==> src/rtl/dct_defs.vh <==
// rtl/dct_defs.vh - shared state encodings and default digit count for the hex down-counter timer
`ifndef DCT_DEFS_VH
`define DCT_DEFS_VH

`define DCT_DIGITS_DEFAULT 4

`define DCT_ST_IDLE  2'd0
`define DCT_ST_RUN   2'd1
`define DCT_ST_PAUSE 2'd2
`define DCT_ST_DONE  2'd3

`endif

==> src/rtl/downcounter_hex_timer_pkg.sv <==
// rtl/downcounter_hex_timer_pkg.sv - typed view of the shared timer definitions
`include "dct_defs.vh"

package downcounter_hex_timer_pkg;

    localparam int DCT_DIGITS_DEFAULT = `DCT_DIGITS_DEFAULT;

    typedef enum logic [1:0] {
        ST_IDLE  = `DCT_ST_IDLE,
        ST_RUN   = `DCT_ST_RUN,
        ST_PAUSE = `DCT_ST_PAUSE,
        ST_DONE  = `DCT_ST_DONE
    } dct_state_e;

endpackage

==> src/rtl/downcounter_hex.sv <==
// rtl/downcounter_hex.sv - one 4-bit hex digit of the down-counter chain
// Ports:
//   clk, rst_n     clock and asynchronous active-low reset
//   load, load_val parallel load of this digit (load wins over en)
//   en             borrow-in: decrement this digit by one
//   val            registered digit value
//   borrow_out     combinational borrow to the next digit (val == 0 and en)
module downcounter_hex (
    input  logic       clk,
    input  logic       rst_n,
    input  logic       load,
    input  logic [3:0] load_val,
    input  logic       en,
    output logic [3:0] val,
    output logic       borrow_out
);

    logic [3:0] val_q;
    logic [3:0] val_d;

    always_comb begin
        val_d = val_q;
        if (load) begin
            val_d = load_val;
        end else if (en) begin
            val_d = val_q - 4'd1;   // 0 wraps to F
        end
    end

    always_ff @(posedge clk or negedge rst_n) begin
        if (!rst_n) begin
            val_q <= 4'd0;
        end else begin
            val_q <= val_d;
        end
    end

    assign val        = val_q;
    assign borrow_out = en && (val_q == 4'd0);

endmodule

==> src/rtl/downcounter_hex_timer.sv <==
// rtl/downcounter_hex_timer.sv - hex down-counter timer with IDLE/RUN/PAUSE/DONE control
// Optional feature: define DCT_AUTO_RELOAD_EN to reload the count from the last loaded
// value after reaching zero instead of stopping in DONE.
// Ports:
//   dct_clk, dct_rst_n  clock and asynchronous active-low reset
//   dct_tick            count-enable pulse (only honoured in RUN)
//   dct_load/_load_val  load count (and reload value), return to IDLE
//   dct_start           start / resume
//   dct_pause           pause (beats start)
//   dct_out             registered count
//   dct_busy/dct_done   registered state flags for RUN / DONE
//   dct_zero            one-cycle pulse in the first cycle dct_out reads zero
module downcounter_hex_timer
    import downcounter_hex_timer_pkg::*;
#(
    parameter int DIGITS = DCT_DIGITS_DEFAULT
) (
    input  logic                dct_clk,
    input  logic                dct_rst_n,
    input  logic                dct_tick,
    input  logic                dct_load,
    input  logic [4*DIGITS-1:0] dct_load_val,
    input  logic                dct_start,
    input  logic                dct_pause,
    output logic [4*DIGITS-1:0] dct_out,
    output logic                dct_busy,
    output logic                dct_done,
    output logic                dct_zero
);

    localparam int W = 4 * DIGITS;

    dct_state_e   state_q, state_d;
    logic         busy_q, busy_d;
    logic         done_q, done_d;
    logic         zero_q, zero_d;

    logic         dec_en;
    logic         digit_load;
    logic [W-1:0] digit_load_val;
    logic [DIGITS-1:0] en_chain;
    logic [DIGITS-1:0] borrow;
    logic         top_borrow_unused;

`ifdef DCT_AUTO_RELOAD_EN
    logic [W-1:0] reload_q, reload_d;
`endif

    always_comb begin
        state_d        = state_q;
        zero_d         = 1'b0;
        dec_en         = 1'b0;
        digit_load     = 1'b0;
        digit_load_val = dct_load_val;
`ifdef DCT_AUTO_RELOAD_EN
        reload_d       = reload_q;
`endif

        if (dct_load) begin
            digit_load = 1'b1;
            state_d    = ST_IDLE;
`ifdef DCT_AUTO_RELOAD_EN
            reload_d   = dct_load_val;
`endif
        end else begin
            case (state_q)
                ST_IDLE, ST_PAUSE: begin
                    if (!dct_pause && dct_start) begin
                        if (dct_out != '0) begin
                            state_d = ST_RUN;
                        end else begin
                            state_d = ST_DONE;
                            zero_d  = 1'b1;
                        end
                    end
                end
                ST_RUN: begin
                    if (dct_pause) begin
                        state_d = ST_PAUSE;
                    end else if (dct_tick) begin
                        if (dct_out == W'(1)) begin
                            dec_en = 1'b1;
                            zero_d = 1'b1;
`ifndef DCT_AUTO_RELOAD_EN
                            state_d = ST_DONE;
`endif
                        end else if (dct_out == '0) begin
                            // Only reachable with auto-reload: the count sat at zero
                            // for one tick period and is now refilled.
`ifdef DCT_AUTO_RELOAD_EN
                            if (reload_q == '0) begin
                                state_d = ST_DONE;
                            end else begin
                                digit_load     = 1'b1;
                                digit_load_val = reload_q;
                            end
`else
                            state_d = ST_DONE;
`endif
                        end else begin
                            dec_en = 1'b1;
                        end
                    end
                end
                default: ;  // DONE: held until load or reset
            endcase
        end

        busy_d = (state_d == ST_RUN);
        done_d = (state_d == ST_DONE);
    end

    always_ff @(posedge dct_clk or negedge dct_rst_n) begin
        if (!dct_rst_n) begin
            state_q  <= ST_IDLE;
            busy_q   <= 1'b0;
            done_q   <= 1'b0;
            zero_q   <= 1'b0;
`ifdef DCT_AUTO_RELOAD_EN
            reload_q <= '0;
`endif
        end else begin
            state_q  <= state_d;
            busy_q   <= busy_d;
            done_q   <= done_d;
            zero_q   <= zero_d;
`ifdef DCT_AUTO_RELOAD_EN
            reload_q <= reload_d;
`endif
        end
    end

    // Digit 0 decrements on dec_en; each higher digit decrements on the borrow below it.
    assign en_chain[0] = dec_en;

    for (genvar i = 0; i < DIGITS; i++) begin : g_digit
        downcounter_hex u_digit (
            .clk        (dct_clk),
            .rst_n      (dct_rst_n),
            .load       (digit_load),
            .load_val   (digit_load_val[4*i +: 4]),
            .en         (en_chain[i]),
            .val        (dct_out[4*i +: 4]),
            .borrow_out (borrow[i])
        );
        if (i < DIGITS - 1) begin : g_chain
            assign en_chain[i+1] = borrow[i];
        end
    end

    // The FSM never decrements from zero, so the top borrow never fires.
    assign top_borrow_unused = borrow[DIGITS-1];

    assign dct_busy = busy_q;
    assign dct_done = done_q;
    assign dct_zero = zero_q;

endmodule
==> config.mk <==
export PLATFORM = asap7
export DESIGN_NAME = downcounter_hex_timer
export DESIGN_NICKNAME = d
export VERILOG_FILES = /design/src/rtl/downcounter_hex_timer_pkg.sv /design/src/rtl/downcounter_hex.sv /design/src/rtl/downcounter_hex_timer.sv
export VERILOG_INCLUDE_DIRS = /design/src /design/src/rtl
export SDC_FILE = /design/constraint.sdc
export NUM_CORES = 1
export LEC_CHECK = 0
export ABC_AREA = 1
export BUFFER_PORTS_ARGS = -buffer_cell BUFx2_ASAP7_75t_R
export CORE_MARGIN = 1.2
export CORE_UTILIZATION = 55
export CORNER = WC
export DETAILED_ROUTE_END_ITERATION = 16
export GPL_TIMING_DRIVEN = 0
export MAX_ROUTING_LAYER = M5
export PLACE_DENSITY_LB_ADDON = 0.25
export SLEW_MARGIN = 20
export SYNTH_ARGS = -nofsm -noshare
export SYNTH_HDL_FRONTEND = slang
export SYNTH_SLANG_ARGS = --single-unit
==> constraint.sdc <==
# times in ps, capacitances in fF
create_clock -name dct_clk -period 450 [get_ports dct_clk]
set_clock_uncertainty 15 [all_clocks]
set_input_delay 22.5 -clock dct_clk [delete_from_list [all_inputs] [get_ports dct_clk]]
set_output_delay 22.5 -clock dct_clk [all_outputs]
set_load 2 [all_outputs]
==> key figures, run 1 <==
Run status
  – Result of the run: complete, no violations

Pwr
  – LEAKAGE: ~280 nW
  – Net load switching power: 0.0522 mW
  – Max rail drop VDD: 1.59 mV
  – Total design power: 0.130 mW
  – Combinational share of power: about half
  – Register share of total power: 36.3%
  – Share of total power in the clock network: 15.5%
  – Internal Dissipation: ~0.077 mW
  – Switching fraction of total power: 40.2%
  – Power density relative to cell area: 4200 nW/µm²

Worst hold path
  – Cell count of the worst hold path: 5
  – Hold endpoint: state_q[0]
  – Start point of the worst min-delay path: dct_start
  – Class of the tightest hold or removal check: in -> reg

Die
  – Core area: 39.9 µm²
  – Overall die height: 8.88 µm
  – Area of the die: 78.9 µm²
  – Row count: 23
  – Boundary Pins: slightly above 40
  – Die Width: 8.88 µm
  – Initial Util: between 50% and 60%

Setup path
  – Depth of the most critical reg-to-reg path: 7
  – Setup CP Type: reg -> reg
  – Largest driver fanout on the critical path: 5
  – Worst reg2reg path endpoint: g_digit[1].u_digit.val[2]
  – Peak per-stage delay on the critical path: about 130 ps
  – Cell seen most often among critical-path stages: NAND2x2
  – Worst Setup End Kind: flip-flop
  – Crit path cell chain: NAND2x2 -> NOR2x1 -> NAND2x2 -> OAI21x1 -> NAND2x2 -> AOI21x1 -> AOI21x1
  – Category of cells accounting for the largest share of critical-path delay: simple AND/OR/NAND/NOR gates
  – Critical path buffer and inverter count: 0
  – CP startpoint kind: flip-flop
  – Reg-to-reg setup timing slack: 22 ps
  – Signal arrival time at the worst endpoint: 461 ps
  – Worst path slowest cell: DFFASRHQNx1
  – Reg-to-reg startpoint: g_digit[1].u_digit.val[1]
  – Required time of the worst setup path: 483 ps

Logic synthesis
  – Fraction of post-synthesis cell area in the top cell type by area: 34.4%
  – Fraction of the mapped netlist area in compound gates: 23.0%
  – Cell with the most instances after synthesis: NAND2x1
  – Average cell area after synthesis: 0.127 µm²
  – Adder-cell share of the synthesized area: 0%
  – Top area cells in the synthesized netlist: DFFASRHQNx1, NAND2x1, AOI21x1
  – Post-synthesis share of cell area spent on and, or, nand and nor gates: 31.0%
  – Fraction of registers with async set or reset after synthesis: between 90% and 100%
  – Most area-hungry cell type in the Yosys netlist: DFFASRHQNx1
  – Gate count of the mapped netlist: 182
  – Share of the yosys chip area belonging to registers: about a third
  – Dominant synthesized flop cell: DFFASRHQNx1
  – Commonest cells post-synth: NAND2x1, INVx1, DFFASRHQNx1
  – Synth warnings: 1
  – Unique masters post-synth: 26
  – Post-synthesis xor/xnor area fraction: 4.16%
  – Number of register bits inferred by synthesis: 21
  – Mapped cell area: 23.1 µm²
  – Main combinational cell family by area after synthesis: simple AND/OR/NAND/NOR gates

Place
  – Count of input and output buffers: 39
  – Placed wire-length estimate after detailed placement: approximately 330 µm
  – GPL Wtd Cong: 0.529
  – Placed cell count: ~290

Clock network
  – Clock sinks: 21
  – Number of CTS-inserted buffers: 3
  – Maximum root-to-sink buffer count: 2
  – CTS tree: done
  – Clock transition at the registers of the reported paths: roughly 55 ps
  – Clock latency of the later-clocked register in the worst-skew pair: 69 ps
  – Clock root cell: BUFx2
  – H-tree levels: 1

Finish
  – Utilization of the core after routing: roughly 77%
  – FILL cells: 218
  – Final standard cell count with taps included and fillers excluded: 323
  – Area overhead of the layout relative to synthesis: 33.6%
  – Inserted Diodes: 0
  – Final net count: 300
  – Layout cell share with drive strength beyond 1: 40.1%

Timing
  – Final Critical Period: between 400 and 500 ps
  – F_max: 2340 MHz
  – Worst-case headroom to the max-slew limit: 55.6%
  – Worst-Margin Slew: 142 ps
  – Total count of hold-check failures in the final report: 0
  – Worst hold slack after final layout: about 1.8 ps
  – Number of pins exceeding their max-slew limit in the final report: 0
  – Share of the clock period used by the worst path after layout: 95.0%
  – Endpoints failing setup: 0
  – RSZ-0062 raised after global routing: false

Global routing
  – M2 routing resource usage after global routing: 14.3%
  – Number of global-route vias before repair: 1800
  – M3 Usage GRT: 16.1%
  – First-pass GRT wire length: 742 µm
  – Largest net degree at the start of global routing: 22
  – Remaining global-route overflow: 0
  – M4 capacity usage during global routing: 1.63%
  – Combined global-route utilization of all metal layers: 9.47%
  – GRT Max-Usage Layer: M3

Routing
  – Wire length per cell: approximately 1.4 µm
  – Final antenna-violating net count: 0
  – Vias per cell: 5.50
  – First-pass detailed-route iteration total: 4
  – Total number of vias: between 1500 and 2000
  – Total wire length: 443 µm
  – Initial detailed-routing violation count: 11
  – DRC violations left: 0

Run
  – Max-capacitance violation count: 0
state kept, by name (all words and copies together) (netlist names):
| register | cells |
|---|---|
| dct_busy | 1 |
| dct_done | 1 |
| dct_zero | 1 |
| g_digit.u_digit.val | 16 |
| state_q | 2 |
timing repair:
item | in CTS | in global routing
hold buffers | 20 | 0
hold endpoints to repair | 38 | 0
setup buffers | 3 | 8
setup endpoints to repair | 9 | 10
resized for setup | 0 | 1
pin swaps | 0 | 2
cloned | 0 | 1
cell type report:
class                   count  area, µm²  area share (%)
repair buffers             70       5.12            16.6
flip-flops and latches     21       7.96            25.8
tie cells                  21      0.919            2.97
inverters                  31       1.37            4.44
clock buffers               4      0.292           0.944
plain buffers               4      0.306           0.991
well taps                  46       1.34            4.34
multi-input cells         126       13.6            44.0
metrics by stage:
stage	cell area, µm²	TNS, ps	worst slack (ps)
6_report	30.9	0	22.4
5_1_grt	30.9	0	0.585
4_1_cts	30.2	0	3.17
3_5_place_dp	28.2	-0.145	-0.145
3_3_place_gp	28.2	0	2.72
2_1_floorplan	24.0	0	29.0
worst min-delay path: stages:
cell and delay, ps:
BUFx2 23, INVx1 11, NOR2x1 16, NOR2x1 24, NOR2x1 20
cell usage in the layout (no fill, tap or decap), drive strengths merged:
master,synthesis,final
XNOR2,1,1
XOR2,5,5
AOI211,1,1
NOR3,3,3
NAND3,2,2
NAND2,38,39
OR3,2,2
BUF,4,78
OAI22,1,1
DFFASRHQN,21,21
AOI21,14,14
OA21,8,8
AND3,1,1
TIEHI,1,21
AND4,1,1
AOI22,1,1
OAI21,13,13
INV,31,31
AO21,10,10
AND2,8,8
NOR2,16,16
cells by family (layout without fill, tap and decap cells):
| logic type | Yosys count | count (layout) |
|---|---|---|
| AOI/OAI and AO/OA | 48 | 48 |
| DFF | 21 | 21 |
| buffers and inverters | 35 | 109 |
| xor gates and xnor gates | 6 | 6 |
| other | 1 | 21 |
| and+or+nand+nor | 71 | 72 |
how the worst max path moves through the flow:
stage	startpoint	endpoint	slack, ps	depth (start not counted)
after CTS	g_digit[3].u_digit.val[0]	g_digit[0].u_digit.val[2]	3	7
after detailed placement	g_digit[2].u_digit.val[1]	g_digit[0].u_digit.val[2]	-0.1	7
after global routing	g_digit[1].u_digit.val[1]	g_digit[1].u_digit.val[2]	0.6	7
final	g_digit[1].u_digit.val[1]	g_digit[1].u_digit.val[2]	22	7
after floorplan	g_digit[2].u_digit.val[1]	g_digit[0].u_digit.val[2]	29	7
after global placement	g_digit[2].u_digit.val[1]	g_digit[1].u_digit.val[2]	3	7
routing by layer:
metal / vias up / wire (µm)
M1: 740 / -
M2: 932 / 156
M3: 77 / 230
M4: 29 / 26
M5: 0 / 29
M6: 0 / 0
M7: - / 0
power groups by stage:
stage | Clock [mW] | Combinational, mW | Sequential (mW)
6_report | 0.0201 | 0.0627 | 0.0471
5_1_grt | 0.0217 | 0.0664 | 0.0476
4_1_cts | 0.0203 | 0.0595 | 0.0477
2_1_floorplan | 0 | 0.0430 | 0.0488
3_3_place_gp | 0 | 0.0549 | 0.0495
3_5_place_dp | 0 | 0.0553 | 0.0496
(Power assumes the default switching activity.)
==> inputs of run 2 (changes only) <==
--- a/config.mk
+++ b/config.mk
@@ -14,7 +14,7 @@
 export DETAILED_ROUTE_END_ITERATION = 16
 export GPL_TIMING_DRIVEN = 0
 export MAX_ROUTING_LAYER = M5
-export PLACE_DENSITY_LB_ADDON = 0.25
+export PLACE_DENSITY_LB_ADDON = 0.08
 export SLEW_MARGIN = 20
 export SYNTH_ARGS = -nofsm -noshare
 export SYNTH_HDL_FRONTEND = slang
--- a/constraint.sdc
+++ b/constraint.sdc
@@ -3,4 +3,4 @@
 set_clock_uncertainty 15 [all_clocks]
 set_input_delay 22.5 -clock dct_clk [delete_from_list [all_inputs] [get_ports dct_clk]]
 set_output_delay 22.5 -clock dct_clk [all_outputs]
-set_load 2 [all_outputs]
+set_load 1 [all_outputs]
==> run 2 against run 1 <==
Compared with the run above:
- critical endpoint is now g_digit[1].u_digit.val[1]
- cell count is 0.31% lower
- register-to-register slack worse by 14 ps
- largest cell class unchanged
- clock power hardly changed
- highest routed layer unchanged
==> key figures, run 2 (synthesis gave the netlist of run 1 again) <==
Run
  – Max-capacitance violation count: 0

Place
  – Placed wire-length estimate after detailed placement: 320 µm
  – Count of input and output buffers: 39
  – GPL Wtd Cong: 0.549

Setup path
  – Setup CP Type: reg -> reg
  – Largest driver fanout on the critical path: 5
  – Signal arrival time at the worst endpoint: 474 ps
  – Required time of the worst setup path: 483 ps
  – CP startpoint kind: flip-flop
  – Worst Setup End Kind: flip-flop

Pwr
  – Total design power: roughly 0.13 mW
  – Max rail drop VDD: 1.49 mV
  – LEAKAGE: 278 nW
  – Power density relative to cell area: between 4000 and 5000 nW/µm²

Timing
  – Worst hold slack after final layout: roughly 0.53 ps
  – Worst-case headroom to the max-slew limit: 55.5%
  – Total count of hold-check failures in the final report: 0
  – Number of pins exceeding their max-slew limit in the final report: 0
  – Final Critical Period: 441 ps
  – Worst-Margin Slew: between 100 and 150 ps
  – Endpoints failing setup: 0
  – Share of the clock period used by the worst path after layout: 98.1%
  – F_max: 2270 MHz
  – RSZ-0062 raised after global routing: true
  – Aggregate negative setup slack: 0 ps

Routing
  – Initial detailed-routing violation count: 5
  – Wire length per cell: 1.33 µm
  – First-pass detailed-route iteration total: 2
  – Final antenna-violating net count: 0
  – Total wire length: 429 µm
  – DRC violations left: 0
  – Vias per cell: 5.52
  – Total number of vias: about 1800

Die
  – Initial Util: 57.9%
  – Core area: 39.9 µm²
  – Area of the die: 78.9 µm²
  – Die Width: 8.88 µm
  – Row count: 23
  – Boundary Pins: 41
  – Overall die height: 8.88 µm

Finish
  – Number of flip-flops under the largest register name: 16
  – Final net count: 299
  – Inserted Diodes: 0
  – Leading cell type in the layout, fill and taps excluded: BUFx2
  – FILL cells: 232
  – Most used cells in the layout excluding fill and tap cells: BUFx2, NAND2x1, INVx1
  – FF/Latch Area: 7.96 µm²
  – Area used by multi-input combinational logic: approximately 14 µm²
  – Layout cell share with drive strength beyond 1: 39.9%
  – Area overhead of the layout relative to synthesis: 33.2%

Global routing
  – Largest net degree at the start of global routing: 22
  – First-pass GRT wire length: 712 µm
  – Remaining global-route overflow: 0
  – Combined global-route utilization of all metal layers: 9.14%
  – Number of global-route vias before repair: between 1500 and 2000

Clock network
  – Number of CTS-inserted buffers: 3
  – Maximum root-to-sink buffer count: 2
  – Clock sinks: 21
  – Clock root cell: BUFx2
  – H-tree levels: 1
  – Clock latency of the later-clocked register in the worst-skew pair: 70 ps
  – Clock transition at the registers of the reported paths: around 55 ps
  – CTS tree: done

Worst hold path
  – Class of the tightest hold or removal check: in -> reg

Run status
  – Result of the run: complete, no violations
## run 2: cell types whose count changed in the layout (fill, tap and decap cells not counted)
cell / previous run / this run
BUFx3: 2 / 1
## run 2: worst max-delay path: stages (launching register included)
cell and delay (ps):
DFFASRHQNx1 127, NAND2x2 37, NOR2x1 41, NAND2x2 42, OAI21x1 51, NAND2x2 54
AOI21x1 26, AOI21x1 25
## run 2: power by group
group | internal, mW | switching, mW | leakage, nW | total (mW)
Combinational | 0.0292 | 0.0306 | 226 | 0.0600
Clock | 0.00706 | 0.0130 | 3.77 | 0.0201
Sequential | 0.0410 | 0.00620 | 48.7 | 0.0472
## run 2: layout make-up
class                   count  share of cell area, %
multi-input cells         126                   44.1
flip-flops and latches     21                   25.8
repair buffers             69                   16.3
inverters                  31                   4.45
well taps                  46                   4.35
tie cells                  21                   2.98
plain buffers               4                  0.994
clock buffers               4                  0.947
## run 2: through the flow
step	cells	utilization (%)	worst slack, ps	cell area, µm²
CTS	315	75.7	0.966	30.2
detailed placement	287	70.6	-4.10	28.2
global placement	287	70.6	1.77	28.2
floorplan	202	-	29.0	24.0
finish	322	77.2	8.55	30.8
global route	322	77.2	-3.18	30.8
## run 2: routing by layer
metal  wire, µm  vias up  track usage, %
M3          205       86            13.8
M4           36       25            1.89
M6            0        0               -
M5           22        0            3.12
M2          165      929            15.5
M1            -      738               -
M7            0        -               -
## run 2: path summary, 6_finish.rpt
kind                                           start                        end  slack [ps]  cells past startpoint
setup / recovery           g_digit[1].u_digit.val[0]  g_digit[1].u_digit.val[1]           9                      7
hold / removal                              dct_load  g_digit[1].u_digit.val[3]         0.5                      4
setup reg to reg           g_digit[1].u_digit.val[0]  g_digit[1].u_digit.val[1]           9                      7
hold reg to reg            g_digit[2].u_digit.val[3]  g_digit[2].u_digit.val[3]          73                      1
max in group asynchronous                  dct_rst_n  g_digit[0].u_digit.val[2]         365                      4
min in group asynchronous                  dct_rst_n  g_digit[3].u_digit.val[1]          15                      4
## run 2: repair_timing
item	4_1_cts	5_1_grt
endpoints found under the hold margin	38	0
setup buffers	3	6
gates resized for setup	0	1
hold buffers	21	0
endpoints found under the setup margin	5	11
cloned	0	1
pin swaps	0	1
==> inputs of run 3 (changes only) <==
--- a/config.mk
+++ b/config.mk
@@ -6,10 +6,12 @@
 export SDC_FILE = /design/constraint.sdc
 export NUM_CORES = 1
 export LEC_CHECK = 0
-export ABC_AREA = 1
+export ABC_AREA = 0
 export BUFFER_PORTS_ARGS = -buffer_cell BUFx2_ASAP7_75t_R
+export CELL_PAD_IN_SITES_DETAIL_PLACEMENT = 0
+export CELL_PAD_IN_SITES_GLOBAL_PLACEMENT = 2
 export CORE_MARGIN = 1.2
-export CORE_UTILIZATION = 55
+export CORE_UTILIZATION = 39
 export CORNER = WC
 export DETAILED_ROUTE_END_ITERATION = 16
 export GPL_TIMING_DRIVEN = 0
==> constraint.sdc (replaced) <==
# times in ps, capacitances in fF
create_clock -name dct_clk -period 563 [get_ports dct_clk]
set_clock_uncertainty 15 [all_clocks]
set_input_delay 28.15 -clock dct_clk [delete_from_list [all_inputs] [get_ports dct_clk]]
set_output_delay 28.15 -clock dct_clk [all_outputs]
set_load 1 [all_outputs]
==> run 3 against run 2 <==
Compared with the run above:
- the run now ends with hold timing unresolved
- worst hold slack lost 1.3 ps
- synthesized cell count decreased by 3.3%
- synthesized area increased by 6.3%
- via count is 13% higher
- critical path type unchanged
==> key figures, run 3 <==
Run status
  – Result of the run: complete, but fails checks
  – Violations in the final reports: hold timing

Timing
  – F_max: 2210 MHz
  – RSZ-0062 raised after global routing: false
  – Aggregate negative setup slack: 0 ps
  – Final Critical Period: 453 ps
  – Endpoints failing setup: 0
  – Worst-case headroom to the max-slew limit: a little over half
  – Worst-Margin Slew: 148 ps
  – Worst hold slack after final layout: -0.774 ps
  – Total count of hold-check failures in the final report: 4
  – Share of the clock period used by the worst path after layout: about four fifths
  – Number of pins exceeding their max-slew limit in the final report: 0

Clock network
  – Clock root cell: BUFx2
  – Setup fix buffers added after clock tree synthesis: 0
  – Number of CTS-inserted buffers: 3
  – Clock sinks: 21
  – Total of cells resized after clock tree synthesis: 0
  – Clock transition at the registers of the reported paths: 59 ps
  – Maximum root-to-sink buffer count: 2
  – Clock latency of the later-clocked register in the worst-skew pair: 71 ps
  – H-tree levels: 1
  – CTS tree: done

Global routing
  – Combined global-route utilization of all metal layers: 8.59%
  – First-pass GRT wire length: 932 µm
  – Number of global-route vias before repair: ~2000
  – Remaining global-route overflow: 0
  – Largest net degree at the start of global routing: 22

Die
  – Boundary Pins: 41
  – Area of the die: about 110 µm²
  – Overall die height: slightly above 10 µm
  – Initial Util: 41.2%
  – Die Width: 10.3 µm
  – Core area: 59.6 µm²
  – Row count: 28

Routing
  – First-pass detailed-route iteration total: 3
  – M3 layer wire length in the routed design: roughly 280 µm
  – M4 layer wire length in the routed design: 28 µm
  – Vias per cell: 6.35
  – Total number of vias: ~2000
  – Total wire length: roughly 580 µm
  – Final antenna-violating net count: 0
  – Initial detailed-routing violation count: 34
  – Wire length per cell: about 1.8 µm
  – DRC violations left: 0
  – M2 Routed Length: 247 µm

Logic synthesis
  – Most area-hungry cell type in the Yosys netlist: DFFASRHQNx1
  – Number of register bits inferred by synthesis: 21
  – Adder-cell share of the synthesized area: 0%
  – Post-synthesis xor/xnor area fraction: 0%
  – Average cell area after synthesis: around 0.14 µm²
  – Unique masters post-synth: 36
  – Synth warnings: 1
  – Fraction of post-synthesis cell area in the top cell type by area: 32.4%
  – Cell with the most instances after synthesis: INVx1
  – Fraction of the mapped netlist area in compound gates: a little over a quarter
  – Top area cells in the synthesized netlist: DFFASRHQNx1, NAND2x1, AO31x2
  – Dominant synthesized flop cell: DFFASRHQNx1
  – Fraction of registers with async set or reset after synthesis: 100%
  – Main combinational cell family by area after synthesis: simple AND/OR/NAND/NOR gates
  – Mapped cell area: 24.6 µm²
  – Share of the yosys chip area belonging to registers: 32.4%
  – Post-synthesis share of cell area spent on and, or, nand and nor gates: 30.6%
  – Gate count of the mapped netlist: 176
  – Commonest cells post-synth: INVx1, DFFASRHQNx1, NAND2x1

Finish
  – Inserted Diodes: 0
  – Leading cell type in the layout, fill and taps excluded: BUFx2
  – Number of flip-flops under the largest register name: 16
  – Utilization of the core after routing: 53.3%
  – FILL cells: 365
  – Layout cell share with drive strength beyond 1: 47.7%
  – Final net count: 283
  – Area overhead of the layout relative to synthesis: 29.2%
  – Most used cells in the layout excluding fill and tap cells: BUFx2, INVx1, DFFASRHQNx1, TIEHIx1, NAND2x1
  – Post-route cell area: 31.8 µm²

Setup path
  – Largest driver fanout on the critical path: 8
  – Setup CP Type: reg -> reg
  – Required time of the worst setup path: about 600 ps
  – Worst Setup End Kind: flip-flop
  – Startpoint of the worst setup timing path: g_digit[3].u_digit.val[1]
  – Signal arrival time at the worst endpoint: 485 ps
  – Reg-to-reg setup timing slack: 110 ps
  – Depth of the most critical reg-to-reg path: 5
  – Reg-to-reg startpoint: g_digit[3].u_digit.val[1]
  – Worst reg2reg path endpoint: g_digit[0].u_digit.val[3]
  – CP startpoint kind: flip-flop

Run
  – Max-capacitance violation count: 0

Place
  – GPL Wtd Cong: 0.594
  – Post-detailed-placement cell area: about 30 µm²
  – Count of input and output buffers: 40
  – Placed wire-length estimate after detailed placement: about 440 µm

Worst hold path
  – Class of the tightest hold or removal check: in -> async

Pwr
  – LEAKAGE: 286 nW
  – Max rail drop VDD: 0.771 mV
  – Power density relative to cell area: 2690 nW/µm²
==> run 3: changes by cell type after synthesis, moves of 7 or more <==
| cell | previous run | this run |
|---|---|---|
| OA211x2 | 0 | 7 |
| AND3x1 | 1 | 10 |
| NAND2x1 | 31 | 15 |
| NOR2x1 | 14 | 6 |
| OAI21x1 | 13 | 0 |
| NAND2x2 | 7 | 0 |
| OR4x1 | 0 | 7 |
| AOI21x1 | 14 | 3 |
==> run 3: logic make-up (layout without fill, tap and decap cells) <==
family,count (synthesis),after routing
simple gates,74,74
flops,21,21
compound gates,43,43
buf+inv,37,101
other cells,1,21
==> run 3: repair_timing <==
action                     CTS  global route
hold buffers                16             4
setup endpoints to repair    0             0
hold endpoints to repair    31             4
==> run 3: worst max path at each step <==
stage / end / slack [ps] / cells past startpoint
global placement: g_digit[0].u_digit.val[3] / 123 / 5
global route: g_digit[0].u_digit.val[3] / 98 / 5
detailed placement: g_digit[0].u_digit.val[3] / 122 / 5
floorplan: g_digit[0].u_digit.val[3] / 148 / 5
finish: g_digit[0].u_digit.val[3] / 110 / 5
CTS: g_digit[0].u_digit.val[3] / 111 / 5
==> run 3: routing by layer <==
metal | share of wire [%] | track usage, %
M7 | 0 | -
M6 | 0 | -
M5 | 3.1 | 1.81
M4 | 4.9 | 1.04
M3 | 49 | 14.1
M2 | 43 | 14.8
==> run 3: cell type report <==
cell class / count / area [µm²] / area share [%]
tie: 21 / 0.919 / 2.89
inverter: 25 / 1.11 / 3.49
multi-input combinational: 117 / 14.2 / 44.8
tap: 56 / 1.63 / 5.14
sequential: 21 / 7.96 / 25.1
timing repair buffer: 60 / 4.37 / 13.8
clock buffer: 4 / 0.292 / 0.918
buffer: 12 / 1.24 / 3.90
==> run 3: report_power, final <==
part / leakage [nW] / total [mW] / switching [mW] / internal, mW
clock: 3.77 / 0.0166 / 0.0109 / 0.00565
sequential: 49.7 / 0.0354 / 0.00468 / 0.0307
combinational: 233 / 0.0334 / 0.0154 / 0.0178
==> run 3: worst max-delay path: stages (launching register included) <==
cell         delay [ps]
DFFASRHQNx1         132
AND4x2               85
AND5x2               84
OR5x1                47
OA211x2              41
BUFx6f               24
==> run 3: metrics by stage <==
stage | hold WS, ps | cells | worst slack [ps] | power [mW]
after CTS | 0.470 | 312 | 111 | 0.0857
after floorplan | -15.1 | 196 | 148 | 0.0586
after global routing | 1.59 | 316 | 98.1 | 0.0891
after detailed placement | 46.7 | 292 | 122 | 0.0680
final | -0.774 | 316 | 110 | 0.0854
after global placement | 45.1 | 292 | 123 | 0.0676
